**src/rtl/pc_unit.sv**
```systemverilog
`timescale 1ns/1ps
// -----------------------------------------------------------------------------
// pc_unit
// Program counter for the multicycle RISC-V core. Holds the architectural PC,
// captures the PC of the instruction in flight, and computes the next PC for
// sequential, PC-relative (branch/JAL), register-relative (JALR), trap-entry
// and MRET flows. A misaligned control-transfer target blocks the PC update,
// raises a one-cycle fault pulse and records the offending address.
//
// Parameters:
//   XLEN      datapath / PC width (32 or 64)
//   RESET_VEC PC after reset (must be IALIGN-aligned)
//   IALIGN    32 = base ISA alignment, 16 = compressed instructions allowed
//   STEP      byte increment for sequential fetch
//
// Ports:
//   clk            core clock, rising edge
//   rst            synchronous active-high reset
//   pc_we          commit the selected next-PC this cycle
//   pc_sel         0 SEQ, 1 REL, 2 ABS, 3 TRAP, 4 MRET, 5-7 reserved (no-op)
//   ir_latch       capture current pc into pc_old
//   imm            sign-extended immediate
//   rs1            JALR base register
//   mtvec          trap vector; [1:0] = mode (1 vectored, else direct)
//   mepc           exception return address
//   trap_cause     cause code used for vectored entry
//   trap_irq       trap is an interrupt
//   pc             architectural PC (registered)
//   pc_old         PC of the instruction being executed (registered)
//   pc_plus        pc_old + STEP (combinational, link value)
//   misalign_fault one-cycle pulse on a blocked misaligned transfer
//   fault_addr     last misaligned target (registered)
// -----------------------------------------------------------------------------
module pc_unit #(
  parameter int unsigned     XLEN      = 32,
  parameter logic [XLEN-1:0] RESET_VEC = '0,
  parameter int unsigned     IALIGN    = 32,
  parameter int unsigned     STEP      = 4
) (
  input  logic            clk,
  input  logic            rst,
  input  logic            pc_we,
  input  logic [2:0]      pc_sel,
  input  logic            ir_latch,
  input  logic [XLEN-1:0] imm,
  input  logic [XLEN-1:0] rs1,
  input  logic [XLEN-1:0] mtvec,
  input  logic [XLEN-1:0] mepc,
  input  logic [4:0]      trap_cause,
  input  logic            trap_irq,
  output logic [XLEN-1:0] pc,
  output logic [XLEN-1:0] pc_old,
  output logic [XLEN-1:0] pc_plus,
  output logic            misalign_fault,
  output logic [XLEN-1:0] fault_addr
);

  localparam logic [2:0] SEL_SEQ  = 3'd0;
  localparam logic [2:0] SEL_REL  = 3'd1;
  localparam logic [2:0] SEL_ABS  = 3'd2;
  localparam logic [2:0] SEL_TRAP = 3'd3;
  localparam logic [2:0] SEL_MRET = 3'd4;

  localparam logic [XLEN-1:0] STEP_W = XLEN'(STEP);

  // Misalignment relative to the configured instruction alignment.
  function automatic logic is_misaligned(input logic [XLEN-1:0] addr);
    logic mis;
    if (IALIGN == 16) begin
      mis = addr[0];
    end else begin
      mis = |addr[1:0];
    end
    return mis;
  endfunction

  logic [XLEN-1:0] pc_r;
  logic [XLEN-1:0] pc_old_r;
  logic            fault_r;
  logic [XLEN-1:0] fault_addr_r;

  logic [XLEN-1:0] seq_tgt_s;
  logic [XLEN-1:0] rel_tgt_s;
  logic [XLEN-1:0] abs_sum_s;
  logic [XLEN-1:0] abs_tgt_s;
  logic [XLEN-1:0] trap_base_s;
  logic [XLEN-1:0] trap_off_s;
  logic            trap_vec_s;
  logic [XLEN-1:0] trap_tgt_s;
  logic [XLEN-1:0] mret_tgt_s;

  logic [XLEN-1:0] tgt_s;
  logic            chk_s;
  logic            valid_s;
  logic            mis_s;
  logic [XLEN-1:0] pc_nxt_s;
  logic            fault_nxt_s;
  logic [XLEN-1:0] fault_addr_nxt_s;

  // Candidate targets; all adds wrap modulo 2^XLEN.
  assign seq_tgt_s   = pc_r + STEP_W;
  assign rel_tgt_s   = pc_old_r + imm;
  assign abs_sum_s   = rs1 + imm;
  assign abs_tgt_s   = {abs_sum_s[XLEN-1:1], 1'b0};
  assign trap_base_s = {mtvec[XLEN-1:2], 2'b00};
  assign trap_off_s  = {{(XLEN-7){1'b0}}, trap_cause, 2'b00};
  // Only mode 1 with an interrupt vectors; modes 2/3 behave as direct.
  assign trap_vec_s  = (mtvec[1:0] == 2'b01) && trap_irq;
  assign trap_tgt_s  = trap_vec_s ? (trap_base_s + trap_off_s) : trap_base_s;
  assign mret_tgt_s  = {mepc[XLEN-1:1], 1'b0};

  // Select the target and whether it is subject to the alignment check.
  always_comb begin
    tgt_s   = pc_r;
    chk_s   = 1'b0;
    valid_s = 1'b0;
    case (pc_sel)
      SEL_SEQ:  begin tgt_s = seq_tgt_s;  chk_s = 1'b0; valid_s = 1'b1; end
      SEL_REL:  begin tgt_s = rel_tgt_s;  chk_s = 1'b1; valid_s = 1'b1; end
      SEL_ABS:  begin tgt_s = abs_tgt_s;  chk_s = 1'b1; valid_s = 1'b1; end
      SEL_TRAP: begin tgt_s = trap_tgt_s; chk_s = 1'b0; valid_s = 1'b1; end
      SEL_MRET: begin tgt_s = mret_tgt_s; chk_s = 1'b1; valid_s = 1'b1; end
      default:  begin tgt_s = pc_r;       chk_s = 1'b0; valid_s = 1'b0; end
    endcase
  end

  assign mis_s = chk_s && is_misaligned(tgt_s);

  // Next-state for pc and the fault outputs; the fault pulse clears by default.
  always_comb begin
    pc_nxt_s         = pc_r;
    fault_nxt_s      = 1'b0;
    fault_addr_nxt_s = fault_addr_r;
    if (pc_we && valid_s) begin
      if (mis_s) begin
        fault_nxt_s      = 1'b1;
        fault_addr_nxt_s = tgt_s;
      end else begin
        pc_nxt_s = tgt_s;
      end
    end else begin
      pc_nxt_s = pc_r;
    end
  end

  // State registers; reset has priority over every update.
  always_ff @(posedge clk) begin
    if (rst) begin
      pc_r         <= RESET_VEC;
      pc_old_r     <= RESET_VEC;
      fault_r      <= 1'b0;
      fault_addr_r <= '0;
    end else begin
      pc_r         <= pc_nxt_s;
      fault_r      <= fault_nxt_s;
      fault_addr_r <= fault_addr_nxt_s;
      // pc_old takes the pre-update pc even when pc_we fires on the same edge.
      if (ir_latch) begin
        pc_old_r <= pc_r;
      end else begin
        pc_old_r <= pc_old_r;
      end
    end
  end

  assign pc             = pc_r;
  assign pc_old         = pc_old_r;
  assign pc_plus        = pc_old_r + STEP_W;
  assign misalign_fault = fault_r;
  assign fault_addr     = fault_addr_r;

endmodule

```
**config.mk**
```make
export PLATFORM = asap7
export DESIGN_NAME = pc_unit
export DESIGN_NICKNAME = d
export VERILOG_FILES = /design/src/rtl/pc_unit.sv
export SDC_FILE = /design/constraint.sdc
export NUM_CORES = 1
export LEC_CHECK = 0
export ABC_AREA = 0
export BUFFER_PORTS_ARGS = -buffer_cell BUFx4_ASAP7_75t_R
export CORE_UTILIZATION = 58
export CORNER = TC
export CTS_CLUSTER_SIZE = 30
export DETAILED_ROUTE_END_ITERATION = 10
export HOLD_SLACK_MARGIN = 3.0
export PLACE_DENSITY_LB_ADDON = 0.2
export SYNTH_ARGS = -nofsm -noshare
export SYNTH_HDL_FRONTEND = slang
export SYNTH_SLANG_ARGS = --single-unit
```
**constraint.sdc**
```tcl
# times in ps, capacitances in fF
create_clock -name clk -period 800 [get_ports clk]
set_input_delay 120 -clock clk [delete_from_list [all_inputs] [get_ports clk]]
set_output_delay 120 -clock clk [all_outputs]
set_load 3 [all_outputs]
```
**asap7_excerpts/config.mk**
```make
# Some lines of asap7/config.mk
# A value set with ?= is a default, which the design's own settings replace.
export DONT_USE_CELLS          = *x1p*_ASAP7* *xp*_ASAP7*
export DONT_USE_CELLS          += SDF* ICG*
export PLACE_DENSITY ?= 0.60
export MIN_ROUTING_LAYER       ?= M2
export MIN_CLK_ROUTING_LAYER   ?= M4
export MAX_ROUTING_LAYER       ?= M7
```
**asap7_excerpts/tech.lef**
```lef
# Some lines of asap7/lef/asap7_tech_1x_201209.lef
LAYER M2
  TYPE ROUTING ;
  DIRECTION HORIZONTAL ;
  WIDTH 0.018 ;
  PITCH 0.045 0.036 ;
END M2
LAYER M3
  TYPE ROUTING ;
  DIRECTION VERTICAL ;
  PITCH 0.036 ;
  WIDTH 0.018 ;
END M3
LAYER M4
  TYPE ROUTING ;
  DIRECTION HORIZONTAL ;
  PITCH 0.048 ;
  WIDTH 0.024 ;
END M4
LAYER M5
  TYPE ROUTING ;
  DIRECTION VERTICAL ;
  PITCH 0.048 ;
  WIDTH 0.024 ;
END M5
LAYER M6
  TYPE ROUTING ;
  DIRECTION HORIZONTAL ;
  PITCH 0.064 ;
  WIDTH 0.032 ;
END M6
LAYER M7
  TYPE ROUTING ;
  DIRECTION VERTICAL ;
  PITCH 0.064 ;
  WIDTH 0.032 ;
  TYPE ROUTING ;
  DIRECTION VERTICAL ;
END M7
# Some lines of asap7/lef/asap7sc7p5t_28_R_1x_220121a.lef
SITE asap7sc7p5t
  CLASS CORE ;
  SIZE 0.054 BY 0.270 ;
END asap7sc7p5t
```
**asap7_excerpts/setRC.tcl**
```tcl
# Some lines of asap7/setRC.tcl
# Resistance in kohm and capacitance in fF, per um of wire. Final timing uses extracted values instead.
set_layer_rc -layer M2 -resistance 4.62311E-02 -capacitance 1.84542E-01
set_layer_rc -layer M3 -resistance 3.63251E-02 -capacitance 1.53955E-01
set_layer_rc -layer M4 -resistance 2.03083E-02 -capacitance 1.89434E-01
set_layer_rc -layer M5 -resistance 1.93005E-02 -capacitance 1.71593E-01
set_layer_rc -layer M6 -resistance 1.18619E-02 -capacitance 1.76146E-01
set_layer_rc -layer M7 -resistance 1.25311E-02 -capacitance 1.47030E-01
set_wire_rc -signal -resistance 3.23151E-02 -capacitance 1.73323E-01
set_wire_rc -clock -resistance 5.13971E-02 -capacitance 1.44549E-01
```
**asap7_excerpts/cells.lib**
```liberty
/* Parts of the Liberty data used for synthesis and timing (excerpt, values as in the source).
   Cells: for some kinds of gate, the type with the most total area after synthesis (run 1). Some
   cells of the worst setup path after layout (run 1) are included. Some of that path's arcs have
   their delay table, with only the index points near the path's slews and loads. Of an arc's
   conditions, only those that set its delay on the path are kept. All files have the units and
   conditions of the first. Everything else is left out. */
/* asap7/lib/NLDM/asap7sc7p5t_AO_RVT_TT_nldm_211120.lib.gz */
library (asap7sc7p5t_AO_RVT_TT_nldm_211120) {
  delay_model : table_lookup;
  capacitive_load_unit (1,ff);
  leakage_power_unit : "1pW";
  time_unit : "1ps";
  voltage_unit : "1V";
  input_threshold_pct_fall : 50;
  input_threshold_pct_rise : 50;
  nom_temperature : 25;
  nom_voltage : 0.7;
  output_threshold_pct_fall : 50;
  output_threshold_pct_rise : 50;
  slew_lower_threshold_pct_fall : 10;
  slew_lower_threshold_pct_rise : 10;
  slew_upper_threshold_pct_fall : 90;
  slew_upper_threshold_pct_rise : 90;
  operating_conditions (PVT_0P7V_25C) {
    process : 1;
    temperature : 25;
    voltage : 0.7;
  }
  cell (AO21x1_ASAP7_75t_R) {
    area : 0.08748;
    leakage_power () {
      value : 121.333;
    }
    pin (Y) {
      direction : output;
      function : "(A1 * A2) + (B)";
      max_capacitance : 46.08;
    }
    pin (A1) {
      direction : input;
      capacitance : 0.556025;
      rise_capacitance : 0.556025;
      fall_capacitance : 0.547479;
    }
    pin (A2) {
      direction : input;
      capacitance : 0.57002;
      rise_capacitance : 0.57002;
      fall_capacitance : 0.56961;
    }
    pin (B) {
      direction : input;
      capacitance : 0.570737;
      rise_capacitance : 0.56451;
      fall_capacitance : 0.570737;
    }
  }
}
/* asap7/lib/NLDM/asap7sc7p5t_INVBUF_RVT_TT_nldm_220122.lib.gz */
library (asap7sc7p5t_INVBUF_RVT_TT_nldm_211120) {
  lu_table_template (delay_template_7x7_x1) {
    variable_1 : input_net_transition;
    variable_2 : total_output_net_capacitance;
  }
  cell (BUFx4_ASAP7_75t_R) {
    area : 0.10206;
    pin (Y) {
      direction : output;
      function : "A";
      max_capacitance : 184.32;
      timing () {
        related_pin : "A";
        timing_sense : positive_unate;
        timing_type : combinational;
        cell_fall (delay_template_7x7_x1) {
          index_1 ("10, 20");
          index_2 ("2.88, 5.76");
          values ( \
            "27.8941, 31.5193", \
            "31.4725, 35.1102" \
          );
        }
      }
    }
    pin (A) {
      direction : input;
      capacitance : 0.538751;
      rise_capacitance : 0.538751;
      fall_capacitance : 0.538594;
    }
  }
}
/* asap7/lib/NLDM/asap7sc7p5t_OA_RVT_TT_nldm_211120.lib.gz */
library (asap7sc7p5t_OA_RVT_TT_nldm_211120) {
  cell (OA211x2_ASAP7_75t_R) {
    area : 0.11664;
    leakage_power () {
      value : 158.446;
    }
    pin (Y) {
      direction : output;
      function : "(A1 * B * C) + (A2 * B * C)";
      max_capacitance : 92.16;
    }
    pin (A1) {
      direction : input;
      capacitance : 0.488092;
      rise_capacitance : 0.483123;
      fall_capacitance : 0.488092;
    }
    pin (A2) {
      direction : input;
      capacitance : 0.516908;
      rise_capacitance : 0.516651;
      fall_capacitance : 0.516908;
    }
    pin (B) {
      direction : input;
      capacitance : 0.393812;
      rise_capacitance : 0.393812;
      fall_capacitance : 0.387549;
    }
    pin (C) {
      direction : input;
      capacitance : 0.404454;
      rise_capacitance : 0.404454;
      fall_capacitance : 0.395856;
    }
  }
}
/* asap7/lib/NLDM/asap7sc7p5t_SEQ_RVT_TT_nldm_220123.lib */
library (asap7sc7p5t_SEQ_RVT_TT_nldm_220123) {
  lu_table_template (delay_template_7x7) {
    variable_1 : input_net_transition;
    variable_2 : total_output_net_capacitance;
  }
  cell (DFFHQNx1_ASAP7_75t_R) {
    area : 0.2916;
    leakage_power () {
      value : 229.737;
    }
    pin (QN) {
      direction : output;
      function : "IQN";
      max_capacitance : 46.08;
      timing () {
        related_pin : "CLK";
        timing_sense : non_unate;
        timing_type : rising_edge;
        cell_fall (delay_template_7x7) {
          index_1 ("20, 40");
          index_2 ("0.72, 1.44, 2.88");
          values ( \
            "50.4067, 55.6394, 63.9543", \
            "56.0443, 61.2689, 69.5821" \
          );
        }
      }
    }
    pin (CLK) {
      direction : input;
      capacitance : 0.474736;
      rise_capacitance : 0.474467;
      fall_capacitance : 0.474736;
    }
    pin (D) {
      direction : input;
      capacitance : 0.558822;
      rise_capacitance : 0.558822;
      fall_capacitance : 0.555706;
    }
    ff (IQN,IQNN) {
      clocked_on : "CLK";
      next_state : "!D";
    }
  }
}
/* asap7/lib/NLDM/asap7sc7p5t_SIMPLE_RVT_TT_nldm_211120.lib.gz */
library (asap7sc7p5t_SIMPLE_RVT_TT_nldm_211120) {
  lu_table_template (delay_template_7x7_x1) {
    variable_1 : input_net_transition;
    variable_2 : total_output_net_capacitance;
  }
  cell (AND2x2_ASAP7_75t_R) {
    area : 0.08748;
    leakage_power () {
      value : 149.786;
    }
    pin (Y) {
      direction : output;
      function : "(A * B)";
      max_capacitance : 92.16;
    }
    pin (A) {
      direction : input;
      capacitance : 0.483326;
      rise_capacitance : 0.483326;
      fall_capacitance : 0.470103;
    }
    pin (B) {
      direction : input;
      capacitance : 0.526322;
      rise_capacitance : 0.526025;
      fall_capacitance : 0.526322;
    }
  }
  cell (OR3x1_ASAP7_75t_R) {
    area : 0.08748;
    pin (Y) {
      direction : output;
      function : "(A) + (B) + (C)";
      max_capacitance : 46.08;
      timing () {
        related_pin : "C";
        timing_sense : positive_unate;
        timing_type : combinational;
        cell_fall (delay_template_7x7_x1) {
          index_1 ("20, 40, 80");
          index_2 ("1.44, 2.88, 5.76");
          values ( \
            "34.7543, 40.6799, 50.9759", \
            "38.4776, 44.4442, 54.7112", \
            "43.9123, 50.0861, 60.5315" \
          );
        }
      }
    }
    pin (A) {
      direction : input;
      capacitance : 0.591509;
      rise_capacitance : 0.591509;
      fall_capacitance : 0.589412;
    }
    pin (B) {
      direction : input;
      capacitance : 0.553062;
      rise_capacitance : 0.541743;
      fall_capacitance : 0.553062;
    }
    pin (C) {
      direction : input;
      capacitance : 0.553348;
      rise_capacitance : 0.540973;
      fall_capacitance : 0.553348;
    }
  }
  cell (OR5x1_ASAP7_75t_R) {
    area : 0.11664;
    pin (Y) {
      direction : output;
      function : "(A) + (B) + (C) + (D) + (E)";
      max_capacitance : 46.08;
      timing () {
        related_pin : "A";
        timing_sense : positive_unate;
        timing_type : combinational;
        cell_fall (delay_template_7x7_x1) {
          index_1 ("20, 40, 80");
          index_2 ("1.44, 2.88, 5.76");
          values ( \
            "44.2094, 51.4692, 63.3391", \
            "49.4377, 56.6735, 68.7139", \
            "58.7202, 66.1094, 78.1715" \
          );
        }
      }
      timing () {
        related_pin : "E";
        timing_sense : positive_unate;
        timing_type : combinational;
        cell_fall (delay_template_7x7_x1) {
          index_1 ("20, 40, 80");
          index_2 ("2.88, 5.76");
          values ( \
            "60.2208, 72.0801", \
            "63.4548, 75.3126", \
            "68.4875, 80.4544" \
          );
        }
      }
    }
    pin (A) {
      direction : input;
      capacitance : 0.516661;
      rise_capacitance : 0.516661;
      fall_capacitance : 0.515297;
    }
    pin (B) {
      direction : input;
      capacitance : 0.469667;
      rise_capacitance : 0.458156;
      fall_capacitance : 0.469667;
    }
    pin (C) {
      direction : input;
      capacitance : 0.468006;
      rise_capacitance : 0.456165;
      fall_capacitance : 0.468006;
    }
    pin (D) {
      direction : input;
      capacitance : 0.468636;
      rise_capacitance : 0.457041;
      fall_capacitance : 0.468636;
    }
    pin (E) {
      direction : input;
      capacitance : 0.505944;
      rise_capacitance : 0.493509;
      fall_capacitance : 0.505944;
    }
  }
  cell (XNOR2x1_ASAP7_75t_R) {
    area : 0.17496;
    pin (Y) {
      direction : output;
      function : "(A * B) + (!A * !B)";
      max_capacitance : 46.08;
      timing () {
        related_pin : "B";
        timing_sense : positive_unate;
        timing_type : combinational;
        when : "A";
        cell_fall (delay_template_7x7_x1) {
          index_1 ("20, 40");
          index_2 ("0.72, 1.44");
          values ( \
            "22.696, 25.1206", \
            "28.4958, 30.9651" \
          );
        }
      }
    }
    pin (A) {
      direction : input;
      capacitance : 1.51956;
      rise_capacitance : 1.48636;
      fall_capacitance : 1.51956;
    }
    pin (B) {
      direction : input;
      capacitance : 1.51635;
      rise_capacitance : 1.50544;
      fall_capacitance : 1.51635;
    }
  }
  cell (XNOR2x2_ASAP7_75t_R) {
    area : 0.16038;
    leakage_power () {
      value : 236.537;
    }
    pin (Y) {
      direction : output;
      function : "(A * B) + (!A * !B)";
      max_capacitance : 92.16;
    }
    pin (A) {
      direction : input;
      capacitance : 0.972655;
      rise_capacitance : 0.968393;
      fall_capacitance : 0.972655;
    }
    pin (B) {
      direction : input;
      capacitance : 0.940348;
      rise_capacitance : 0.940348;
      fall_capacitance : 0.83577;
    }
  }
}
```
After elaboration in Yosys (flattened, before gate mapping):

Cells that the tools add are included.

* bits in registers: 97
* bits in latches: 0
* ROM bits: 0
* output and inout port bits: 129
* memories kept: 0
* logic and storage cells: 31
* RAM bits: 0
* input bits: 141

* equality and inequality tests: 5
* reductions and logical operators: 10
* div/mod/pow operators: 0
* bitwise operators: 2
* magnitude comparators: 0
* multiply operators: 0
* add/subtract/negate cells: 5
* muxes and demuxes: 5
* shift operators: 0

Operators with widths (count)
* $pmux 32 s5: 1
* $add 32x3->32 const B: 2
* $add 32x32->32: 2
* $add 32x7->32: 1
* $mux 32: 1
* $eq 3x2->1 const B: 2
* $reduce_or 5->1: 1
* $reduce_and 2->1: 2
* $reduce_or 2->1: 2
* $eq 3x1->1 const B: 1
* $eq 3x3->1 const B: 1
* $logic_and 1x1->1: 3
* $logic_not 3->1: 1
* $mux 1: 3
* $reduce_or 3->1: 1
* $eq 2x1->1 const B: 1
* $not 1->1: 2

Logic depth before layout (Yosys ltp):

Gate-level depths: netlist (run 1).

* depth after elaboration: 8
* gate-level depth with buffers: 13
* mapped depth without buffers: 12

Worst setup path before layout (run 1):

OpenSTA, ideal clock, no wires.

* path kind: register to output
* start: register pc_old_r[2] (netlist: pc_old[2])
* end: output port pc_plus[31]
* setup slack: 109.8 ps
* arrival time: 570.2 ps
* stages on the path, launching flop included: 11
* required time: 680.0 ps
* path buffers: 0
* cells stage by stage: DFFHQNx1 OR5x1 OR5x1 OR5x1 OR5x1 OR3x1 OR3x1 OR5x1 OR3x1 OR3x1 XNOR2x1

* word-level cells in the longest chain between the ends: 1

Ends and longest elaborated chain
* start: declaration: RTL line 78 `logic [XLEN-1:0] pc_old_r;`
* start signal: assignment: RTL line 159 `pc_old_r <= pc_r;`
* start signal: assignment: RTL line 161 `pc_old_r <= pc_old_r;`
* $add 32x3->32: RTL line 168 `assign pc_plus = pc_old_r + STEP_W;`
* end: declaration: RTL line 53 `output logic [XLEN-1:0] pc_plus,`

No other way between the ends.

Final worst setup path (run 1):

* start: register pc_old_r[6] (netlist: pc_old[6])
* end: output port pc_plus[31]

Same word-level chain as after synthesis.

The excerpt's cells in the synthesized netlist (run 1):

Cells by type
* DFFHQNx1: count 97, area 28.285 um^2
* XNOR2x2: count 99, area 15.878 um^2
* OA211x2: count 97, area 11.314 um^2
* AO21x1: count 124, area 10.848 um^2
* AND2x2: count 123, area 10.760 um^2
* OR3x1: count 57, area 4.986 um^2
* OR5x1: count 10, area 1.166 um^2
* XNOR2x1: count 1, area 0.175 um^2
* types not in the excerpt (29): count 855, area 87.043 um^2
* total: count 1463, area 170.455 um^2

Cell delays on the worst setup path of the routed design (run 1):

Extracted parasitics: loads include the wires, and delays are computed at the effective capacitance, not at the whole load.

* path kind: register to output
* clock arrival at the launching flip-flop: 70.9 ps

Arc by arc
* DFFHQNx1: timing arc CLK to QN, transitions rise to fall, input wire delay 0.0 ps, slew at the input 33.8 ps, load capacitance 2.20 fF, arc delay 63.9 ps
* OR5x1: timing arc E to Y, transitions fall to fall, input wire delay 0.1 ps, slew at the input 30.9 ps, load capacitance 3.35 fF, arc delay 63.7 ps
* OR5x1: timing arc A to Y, transitions fall to fall, input wire delay 0.5 ps, slew at the input 35.9 ps, load capacitance 1.86 fF, arc delay 50.4 ps
* OR5x1: timing arc A to Y, transitions fall to fall, input wire delay 0.3 ps, slew at the input 25.2 ps, load capacitance 3.62 fF, arc delay 55.6 ps
* OR5x1: timing arc E to Y, transitions fall to fall, input wire delay 0.7 ps, slew at the input 38.2 ps, load capacitance 2.97 fF, arc delay 63.4 ps
* OR3x1: timing arc C to Y, transitions fall to fall, input wire delay 0.3 ps, slew at the input 33.1 ps, load capacitance 3.28 fF, arc delay 44.4 ps
* OR3x1: timing arc C to Y, transitions fall to fall, input wire delay 0.5 ps, slew at the input 30.2 ps, load capacitance 3.45 fF, arc delay 44.3 ps
* OR5x1: timing arc E to Y, transitions fall to fall, input wire delay 0.7 ps, slew at the input 31.5 ps, load capacitance 3.27 fF, arc delay 63.4 ps
* OR3x1: timing arc C to Y, transitions fall to fall, input wire delay 0.7 ps, slew at the input 35.6 ps, load capacitance 3.08 fF, arc delay 44.2 ps
* OR3x1: timing arc C to Y, transitions fall to fall, input wire delay 0.2 ps, slew at the input 28.7 ps, load capacitance 2.05 fF, arc delay 38.8 ps
* XNOR2x1: timing arc B to Y, transitions fall to fall, input wire delay 0.2 ps, slew at the input 22.1 ps, load capacitance 0.66 fF, arc delay 23.1 ps
* BUFx4: timing arc A to Y, transitions fall to fall, input wire delay 0.1 ps, slew at the input 12.1 ps, load capacitance 3.12 fF, arc delay 28.9 ps

* arrival time: 659.3 ps
* required time: 680.0 ps
* setup slack: 20.7 ps

==> results.yml, run 1 <==
clock_tree:
  cts_tree: "done"
  root_buffer: "BUFx4"
  cts.path.max_buffers: 2
  cts_max_level: 3
  numCtsBuffers: 9
  hold_buffers: 0
  clkLatencyLatePin_ps: 74
  cts.reportedPaths.clkPinSlew_ps: 37
  numClockSinks: 97
worst_setup_path:
  end_kind: "output port"
  crit_top_cell: "OR5x1"
  crit_path_start_kind: "flip-flop"
  cp_max_fo: 4
  cp.arrival_ps: 659
  crit_cells: 11
  crit_chain: "OR5x1 -> OR5x1 -> OR5x1 -> OR5x1 -> OR3x1 -> OR3x1 -> OR5x1 -> OR3x1 -> OR3x1 -> XNOR2x1 -> BUFx4"
  crit_required_ps: 680
  reg2reg_depth: 10
  max_stage_delay_ps: 64
  crit_type: "reg2out"
  cp_num_buf_inv: 1
  critPathTopFamily: "simple AND/OR/NAND/NOR gates"
  crit_slowest_cell: "DFFHQNx1"
global_route:
  grt_pass1_wl_um: 7240
  grt_max_degree: 67
  m4_usage_pct: 5.79
  grtUsageTotal_pct: 15.7
  use_m2_pct: 39.1
  top_usage_layer: "M2"
  grt_overflow_total: 0
  grt_use_m3_pct: 28.1
  grt_pass1_vias: 13400
yosys:
  synthArstFlopShare_pct: 0
  syn_area_um2: 170
  ys_types: 37
  ys_seq_elements: 97
  netlist_instances: 1463
  ys.warnings.count: 1
  synth-main-ff-cell: "DFFHQNx1"
  syn_area_per_cell_um2: 0.117
  ys_seq_area_share_pct: 16.6
  syn-num-nets: 1607
detailed_routing:
  drt_iter0_markers: 456
  ant_nets: 0
  dr_total_vias: 15400
  viasPerCell: 8.58
  wl_per_cell_um: 2.73
  drt-total-wl_um: 4910
  drc: 0
  dr.pass1.iters: 4
timing:
  tightest_slew_ps: 243
  finalCritPeriodShare_pct: 97.4
  setup_viol: 0
  slew_headroom_pct: 24.1
  rsz0062_at_grt: "no"
  fin_setup_tns_ps: 0
  slew_viol_final: 0
  period_needed_ps: 779
  hold_violations: 0
  skew_ps: 9.12
  fmax_ghz: 1.28
cells_and_area:
  layout_commonest_cell: "BUFx4"
  insertedDiodeCount: 0
  final_layout_size_suffix_gt1_share_pct: 51.8
  layout_common_cells: "BUFx4, INVx1, AO21x1"
  final_area_um2: 199
  fin_nets: 1810
  fillers: 1617
  area_delta_synth_final_pct: 16.6
power:
  cellPowerDensity_nw_per_um2: 2760
  irDropWorstVdd_mv: 1.20
  total_leakage_power_nw: 182
placement:
  io_buffers: 268
  hpwl_um: 3900
  postPlaceCellArea_um2: 196
  place.gp.congestion: 0.626
floorplanning:
  start_util_pct: 58.7
  die_y_um: 19.1
  dieArea_um2: 366
  core_region_area_um2: 290
  ios: 270
  num_rows: 63
  chipWidth_um: 19.1
flow_run:
  maxCapViolations: 0
hold_path:
  whs_path_depth: 1
  hp-class: "reg2reg"
run_status:
  outcome: "finished clean"
==> layout make-up <==
cell class	count	area [µm²]	share of cell area, %
flip-flops and latches	97	28.3	14.2
multi-input cells	1146	130	65.4
well taps	126	3.67	1.85
repair buffers	278	28.3	14.2
clock inverters	5	1.22	0.616
inverters	134	5.88	2.96
clock buffers	11	1.43	0.719
==> Yosys cell counts (all sizes together) (10+ instances only) <==
cell type,instances,area (µm²)
AND4,31,3.16
AND2,123,10.8
AO21,124,10.8
XNOR2,100,16.1
OR3,57,4.99
OR2,51,4.46
OR4,15,1.53
BUF,86,6.27
DFFHQN,97,28.3
NAND2,83,7.26
AOI221,10,2.04
AOI211,13,2.27
XOR2,68,10.9
INV,134,5.86
OR5,10,1.17
AO221,34,4.96
OAI21,20,2.33
AOI21,41,4.78
OA21,58,5.92
NOR2,30,2.62
AO22,13,1.71
MAJ,52,6.82
AND3,60,5.25
OA211,97,11.3
AO32,16,1.87
==> timing repair <==
item                       CTS  global route
pin swaps                    1             1
setup buffers                4             1
setup endpoints to repair    2             2
resized for setup            0             0
==> flip-flops by register name, indices dropped and copies added (netlist names) <==
signal,cells
fault_addr,32
misalign_fault,1
pc,32
pc_old,32
==> worst reg2reg max path: stages, from the launching register on <==
cell      delay [ps]
DFFHQNx1          86
OR5x1             70
OR4x1             76
OR3x1             56
OR3x1             46
OA21x2            31
OA21x2            23
AO221x1           32
AOI211x1          29
AOI21x1           15
AO21x1            26
==> routing by layer <==
layer / vias to the layer above / share of wire (%) / wire length (µm)
M1: 5622 / - / -
M2: 8149 / 37 / 1800
M3: 1485 / 43 / 2110
M4: 163 / 17 / 821
M5: 0 / 3.8 / 186
M6: 0 / 0 / 0
M7: - / 0 / 0
==> kinds of logic (layout without fill, tap and decap cells) <==
logic type	after synthesis	count (layout)	synth area share, %
fa+ha+maj	55	55	4.36
buf+inv	220	428	7.12
simple gates	474	474	25.4
flops	97	97	16.6
compound gates	449	449	30.8
xor+xnor	168	168	15.8
==> metrics by stage <==
step | utilization (%) | total power, mW | cells | setup WS [ps] | hold slack, ps
final | 68.5 | 0.549 | 1797 | 20.7 | 59.2
after detailed placement | 67.4 | 0.450 | 1776 | 60.4 | 59.3
after CTS | 68.5 | 0.545 | 1796 | 11.5 | 59.1
after floorplan | - | 0.379 | 1463 | 110 | 56.4
after global routing | 68.5 | 0.561 | 1797 | 5.27 | 60.2
after global placement | 67.4 | 0.448 | 1776 | 66.2 | 59.2
==> power breakdown <==
| group | switching (mW) | internal [mW] | total [mW] |
|---|---|---|---|
| clock network | 0.0620 | 0.0390 | 0.101 |
| registers | 0.0135 | 0.156 | 0.170 |
| logic | 0.134 | 0.144 | 0.279 |
==> final timing paths <==
check	start	slack, ps	endpoint
worst min-delay path	fault_addr[31]	59	fault_addr[31]
worst max register to register	pc[2]	304	fault_addr[25]
worst max-delay path	pc_old[6]	21	pc_plus[31]
worst min register to register	fault_addr[31]	59	fault_addr[31]
Note: power is estimated with default switching activity, not from simulation.
==> run 2, diff against run 1 <==
CORE_ASPECT_RATIO = 1.2   (was unset)
CORE_UTILIZATION = 32   (was 58)
==> run 2 against run 1 <==
Against the previous run: via count fell by 0.69%; power up 4.1%; hold slack improved by 1.8 ps; register-to-register slack improved by 3 ps; core utilization decreased by 30 points; sequential share of layout area is 0.15 points lower; final area up 1.1%; sequential power about the same; critical path type unchanged.
==> results.yml, run 2 (synthesized netlist as in run 1, its figures left out) <==
run_status:
  outcome: "finished clean"
worst_setup_path:
  crit_type: "reg2out"
  crit_top_cell: "OR5x1"
  reg2reg_depth: 10
  critPathTopFamily: "simple AND/OR/NAND/NOR gates"
  crit_chain: "OR5x1 -> OR5x1 -> OR5x1 -> OR5x1 -> OR3x1 -> OR3x1 -> OR5x1 -> OR3x1 -> OR3x1 -> XNOR2x1 -> BUFx4"
  end_kind: "output port"
  regToRegStartpoint: "pc_old[0]"
  cp_num_buf_inv: 1
  regToRegSetupSlack_ps: 307
  max_stage_delay_ps: 65
  cp_max_fo: 4
  crit_path_start_kind: "flip-flop"
  crit_slowest_cell: "OR5x1"
  cp.arrival_ps: 649
  worstReg2RegEnd: "fault_addr[20]"
  crit_required_ps: 680
clock_tree:
  cts.reportedPaths.clkPinSlew_ps: 21
  cts.path.max_buffers: 2
  cts-resized-gates: 0
  root_buffer: "BUFx8"
  clkLatencyLatePin_ps: 62
  cts_tree: "done"
  numCtsBuffers: 9
  cts_max_level: 3
  hold_buffers: 0
  numClockSinks: 97
detailed_routing:
  ant_nets: 0
  dr.pass1.iters: 5
  viasPerCell: 8.25
  wl_per_cell_um: 3.25
  drt-total-wl_um: 6030
  drc: 0
  drt_iter0_markers: 392
  dr_total_vias: 15300
timing:
  slew_headroom_pct: 12.8
  hold_violations: 0
  finalCritPeriodShare_pct: 96.2
  skew_ps: 5.95
  slew_viol_final: 0
  period_needed_ps: 769
  rsz0062_at_grt: "no"
  fmax_ghz: 1.30
  setup_viol: 0
  tightest_slew_ps: 279
  fin_setup_tns_ps: 0
global_route:
  grtUsageTotal_pct: 11.2
  grt_pass1_vias: 13600
  grt_pass1_wl_um: 8500
  grt_max_degree: 67
  grt_overflow_total: 0
cells_and_area:
  area_delta_synth_final_pct: 17.9
  final_layout_size_suffix_gt1_share_pct: 51.8
  layout_commonest_cell: "BUFx4"
  fillers: 2797
  insertedDiodeCount: 0
  multiInputGateArea_um2: 130
  finish.cell_count_without_fillers: 1857
  layout_common_cells: "BUFx4, INVx1, AO21x1"
  fin_nets: 1811
  ff_latch_area_um2: 28.3
floorplanning:
  start_util_pct: 32.3
  core_region_area_um2: 527
  dieArea_um2: 629
  die_y_um: 27.3
  num_rows: 93
  ios: 270
  chipWidth_um: 23.1
hold_path:
  whs_path_depth: 1
  min-delay-start: "fault_addr[31]"
  hp-class: "reg2reg"
  hold_end: "fault_addr[31]"
placement:
  io_buffers: 268
  place.gp.congestion: 0.609
  dp_cells: 1840
  hpwl_um: 4900
power:
  cellPowerDensity_nw_per_um2: 2850
  irDropWorstVdd_mv: 1.45
  total_leakage_power_nw: 183
flow_run:
  maxCapViolations: 0
-- run 2: changes by cell type in the layout (fill, tap and decap cells not counted), moves of 2 or more --
| cell | delta |
|---|---|
| BUFx3 | +2 |
| BUFx4 | -9 |
| BUFx8 | +9 |
| CKINVDCx5p33 | -2 |
-- run 2: cell type report --
cell class / count / area share, %
clock inverter: 5 / 0.479
tap: 186 / 2.70
timing repair buffer: 279 / 14.1
clock buffer: 10 / 1.00
inverter: 134 / 2.92
sequential: 97 / 14.1
multi-input combinational: 1146 / 64.7
-- run 2: worst max path at each step --
stage / from / end / cells past startpoint
2_1_floorplan: pc_old[2] / pc_plus[31] / 10
3_3_place_gp: pc_old[5] / pc_plus[31] / 11
3_5_place_dp: pc_old[5] / pc_plus[31] / 11
4_1_cts: pc_old[5] / pc_plus[31] / 11
5_1_grt: pc_old[6] / pc_plus[31] / 11
6_report: pc_old[6] / pc_plus[31] / 11
-- run 2: where the power goes --
group          internal [mW]  switching, mW  total, mW
Sequential             0.157         0.0137      0.170
Combinational          0.144          0.139      0.283
Clock                 0.0553         0.0634      0.119
-- run 2: stage by stage --
stage	hold slack (ps)	total power, mW	instance area [µm²]	worst slack (ps)	utilization [%]
floorplan	56.4	0.379	170	110	-
global route	64.3	0.589	201	7.30	38.1
global placement	60.8	0.457	198	66.7	37.5
CTS	60.6	0.571	201	10.8	38.1
detailed placement	60.8	0.458	198	63.3	37.5
finish	60.9	0.572	201	30.7	38.1
-- run 2: layer usage --
| layer | track usage, % | wire length (µm) | up-vias |
|---|---|---|---|
| M5 | 3.73 | 298 | 2 |
| M3 | 21.7 | 2760 | 986 |
| M2 | 25.4 | 2350 | 8530 |
| M7 | 0 | 1 | - |
| M4 | 3.95 | 620 | 172 |
| M6 | 0 | 0 | 2 |
| M1 | - | - | 5621 |
-- run 2: what timing repair did --
action,CTS,global route
endpoints found under the setup margin,2,2
pin swaps,1,2
setup buffers,1,1
==> run 3, diff against run 2 <==
RECOVER_POWER = 25   (was unset)
==> run 3 against run 2 <==
Against the previous run: fmax about the same; die area stayed put; largest cell class unchanged; count of clock-buffer cells in the layout did not move; power about the same; the run now ends with capacitance limit, slew limit unresolved.
==> results.yml, run 3 (synthesized netlist as in run 1, its figures left out) <==
run_status:
  outcome: "complete, but fails checks"
  violations: "capacitance limit, slew limit"
cells_and_area:
  finish.cell_count_without_fillers: 1857
  layout_commonest_cell: "BUFx4"
  fin_nets: 1811
  layout_common_cells: "BUFx4, INVx1, AO21x1"
  insertedDiodeCount: 0
  final_area_um2: 201
  final_layout_size_suffix_gt1_share_pct: 51.7
  area_delta_synth_final_pct: 17.8
power:
  total_leakage_power_nw: 183
  irDropWorstVdd_mv: 1.45
  finalPower_mw: 0.572
  cellPowerDensity_nw_per_um2: 2850
worst_setup_path:
  crit_required_ps: 680
  cp_num_buf_inv: 1
  crit_top_cell: "OR5x1"
  regToRegSetupSlack_ps: 307
  crit_path_start_kind: "flip-flop"
  max_stage_delay_ps: 65
  crit_chain: "OR5x1 -> OR5x1 -> OR5x1 -> OR5x1 -> OR3x1 -> OR3x1 -> OR5x1 -> OR3x1 -> OR3x1 -> XNOR2x1 -> BUFx4"
  crit_type: "reg2out"
  worstReg2RegEnd: "fault_addr[20]"
  crit_slowest_cell: "OR5x1"
  regToRegStartpoint: "pc_old[0]"
  end_kind: "output port"
  reg2reg_depth: 10
  cp.arrival_ps: 649
  critPathTopFamily: "simple AND/OR/NAND/NOR gates"
  cp_max_fo: 4
  crit_cells: 11
timing:
  rsz0062_at_grt: "no"
  hold_violations: 0
  slew_viol_final: 67
  finalCritPeriodShare_pct: 96.2
  period_needed_ps: 769
  fin_setup_tns_ps: 0
  tightest_slew_ps: 479
  slew_headroom_pct: -49.8
  setup_viol: 0
  skew_ps: 5.93
  fmax_ghz: 1.30
placement:
  postPlaceCellArea_um2: 198
  place.gp.congestion: 0.609
  hpwl_um: 4900
  io_buffers: 268
  dp_cells: 1840
clock_tree:
  cts_max_level: 3
  cts.path.max_buffers: 2
  root_buffer: "BUFx8"
  hold_buffers: 0
  numCtsBuffers: 9
  cts_tree: "done"
  cts.reportedPaths.clkPinSlew_ps: 21
  numClockSinks: 97
  cts-resized-gates: 0
  clkLatencyLatePin_ps: 62
global_route:
  grtUsageTotal_pct: 11.2
  grt_max_degree: 67
  grt_overflow_total: 0
  grt_pass1_vias: 13600
  grt_pass1_wl_um: 8500
hold_path:
  hold_end: "fault_addr[31]"
  hp-class: "reg2reg"
  whs_path_depth: 1
  min-delay-start: "fault_addr[31]"
floorplanning:
  die_y_um: 27.3
  core_region_area_um2: 527
  ios: 270
  dieArea_um2: 629
  start_util_pct: 32.3
  chipWidth_um: 23.1
  num_rows: 93
detailed_routing:
  dr_total_vias: 15300
  dr.pass1.iters: 5
  drt_iter0_markers: 392
  ant_nets: 0
  viasPerCell: 8.23
  wl_per_cell_um: 3.25
  drc: 0
  drt-total-wl_um: 6030
flow_run:
  maxCapViolations: 1
[run 3: area by class of cell]
class | count | area, µm²
clock buffer | 10 | 2.01
clock inverter | 5 | 0.962
fill | 2800 | 327
inverter | 134 | 5.86
multi-input combinational | 1146 | 130
sequential | 97 | 28.3
tap | 186 | 5.42
timing repair buffer | 279 | 28.3
[run 3: where the power goes]
group | internal, mW | leakage, nW | switching [mW] | total, mW
Clock | 0.0553 | 3.54 | 0.0633 | 0.119
Combinational | 0.144 | 158 | 0.139 | 0.283
Sequential | 0.157 | 21.7 | 0.0137 | 0.170
Total | 0.356 | 183 | 0.216 | 0.572
[run 3: metrics by stage]
stage / util (%) / hold slack, ps / setup WS [ps]
after floorplan: - / 56.4 / 110
after global placement: 37.5 / 60.8 / 66.7
after detailed placement: 37.5 / 60.8 / 63.3
after CTS: 38.1 / 60.6 / 10.8
after global routing: 38.1 / 64.3 / 7.30
final: 38.1 / 60.9 / 30.7
[run 3: worst max-delay path by stage]
stage	slack, ps	end	from
after floorplan	110	pc_plus[31]	pc_old[2]
after detailed placement	63	pc_plus[31]	pc_old[5]
after CTS	11	pc_plus[31]	pc_old[5]
after global routing	7	pc_plus[31]	pc_old[6]
final	31	pc_plus[31]	pc_old[6]
after global placement	67	pc_plus[31]	pc_old[5]
[run 3: metal layers]
layer  track usage, %  vias to the layer above  wire, µm
M1                  -                     5621         -
M2               25.4                     8503      2360
M3               21.7                      989      2760
M4               3.95                      170       610
M5               3.73                        2       297
M6                  0                        2         0
M7                  0                        -         1
[run 3: worst reg2reg max path, stage delays in order, from the launching register on]
cell      delay (ps)
DFFHQNx1          58
INVx1             25
AND2x2            27
FAx1              59
OA211x2           50
AND2x2            28
NOR2x1            25
AND3x1           104
BUFx3             71
OR3x1             28
OAI21x1           12
[run 3: timing repair]
item / 4_1_cts / 5_1_grt
endpoints found under the setup margin: 2 / 2
hold endpoints to repair: 0 / 0
setup buffers: 1 / 1
pin swaps: 1 / 2
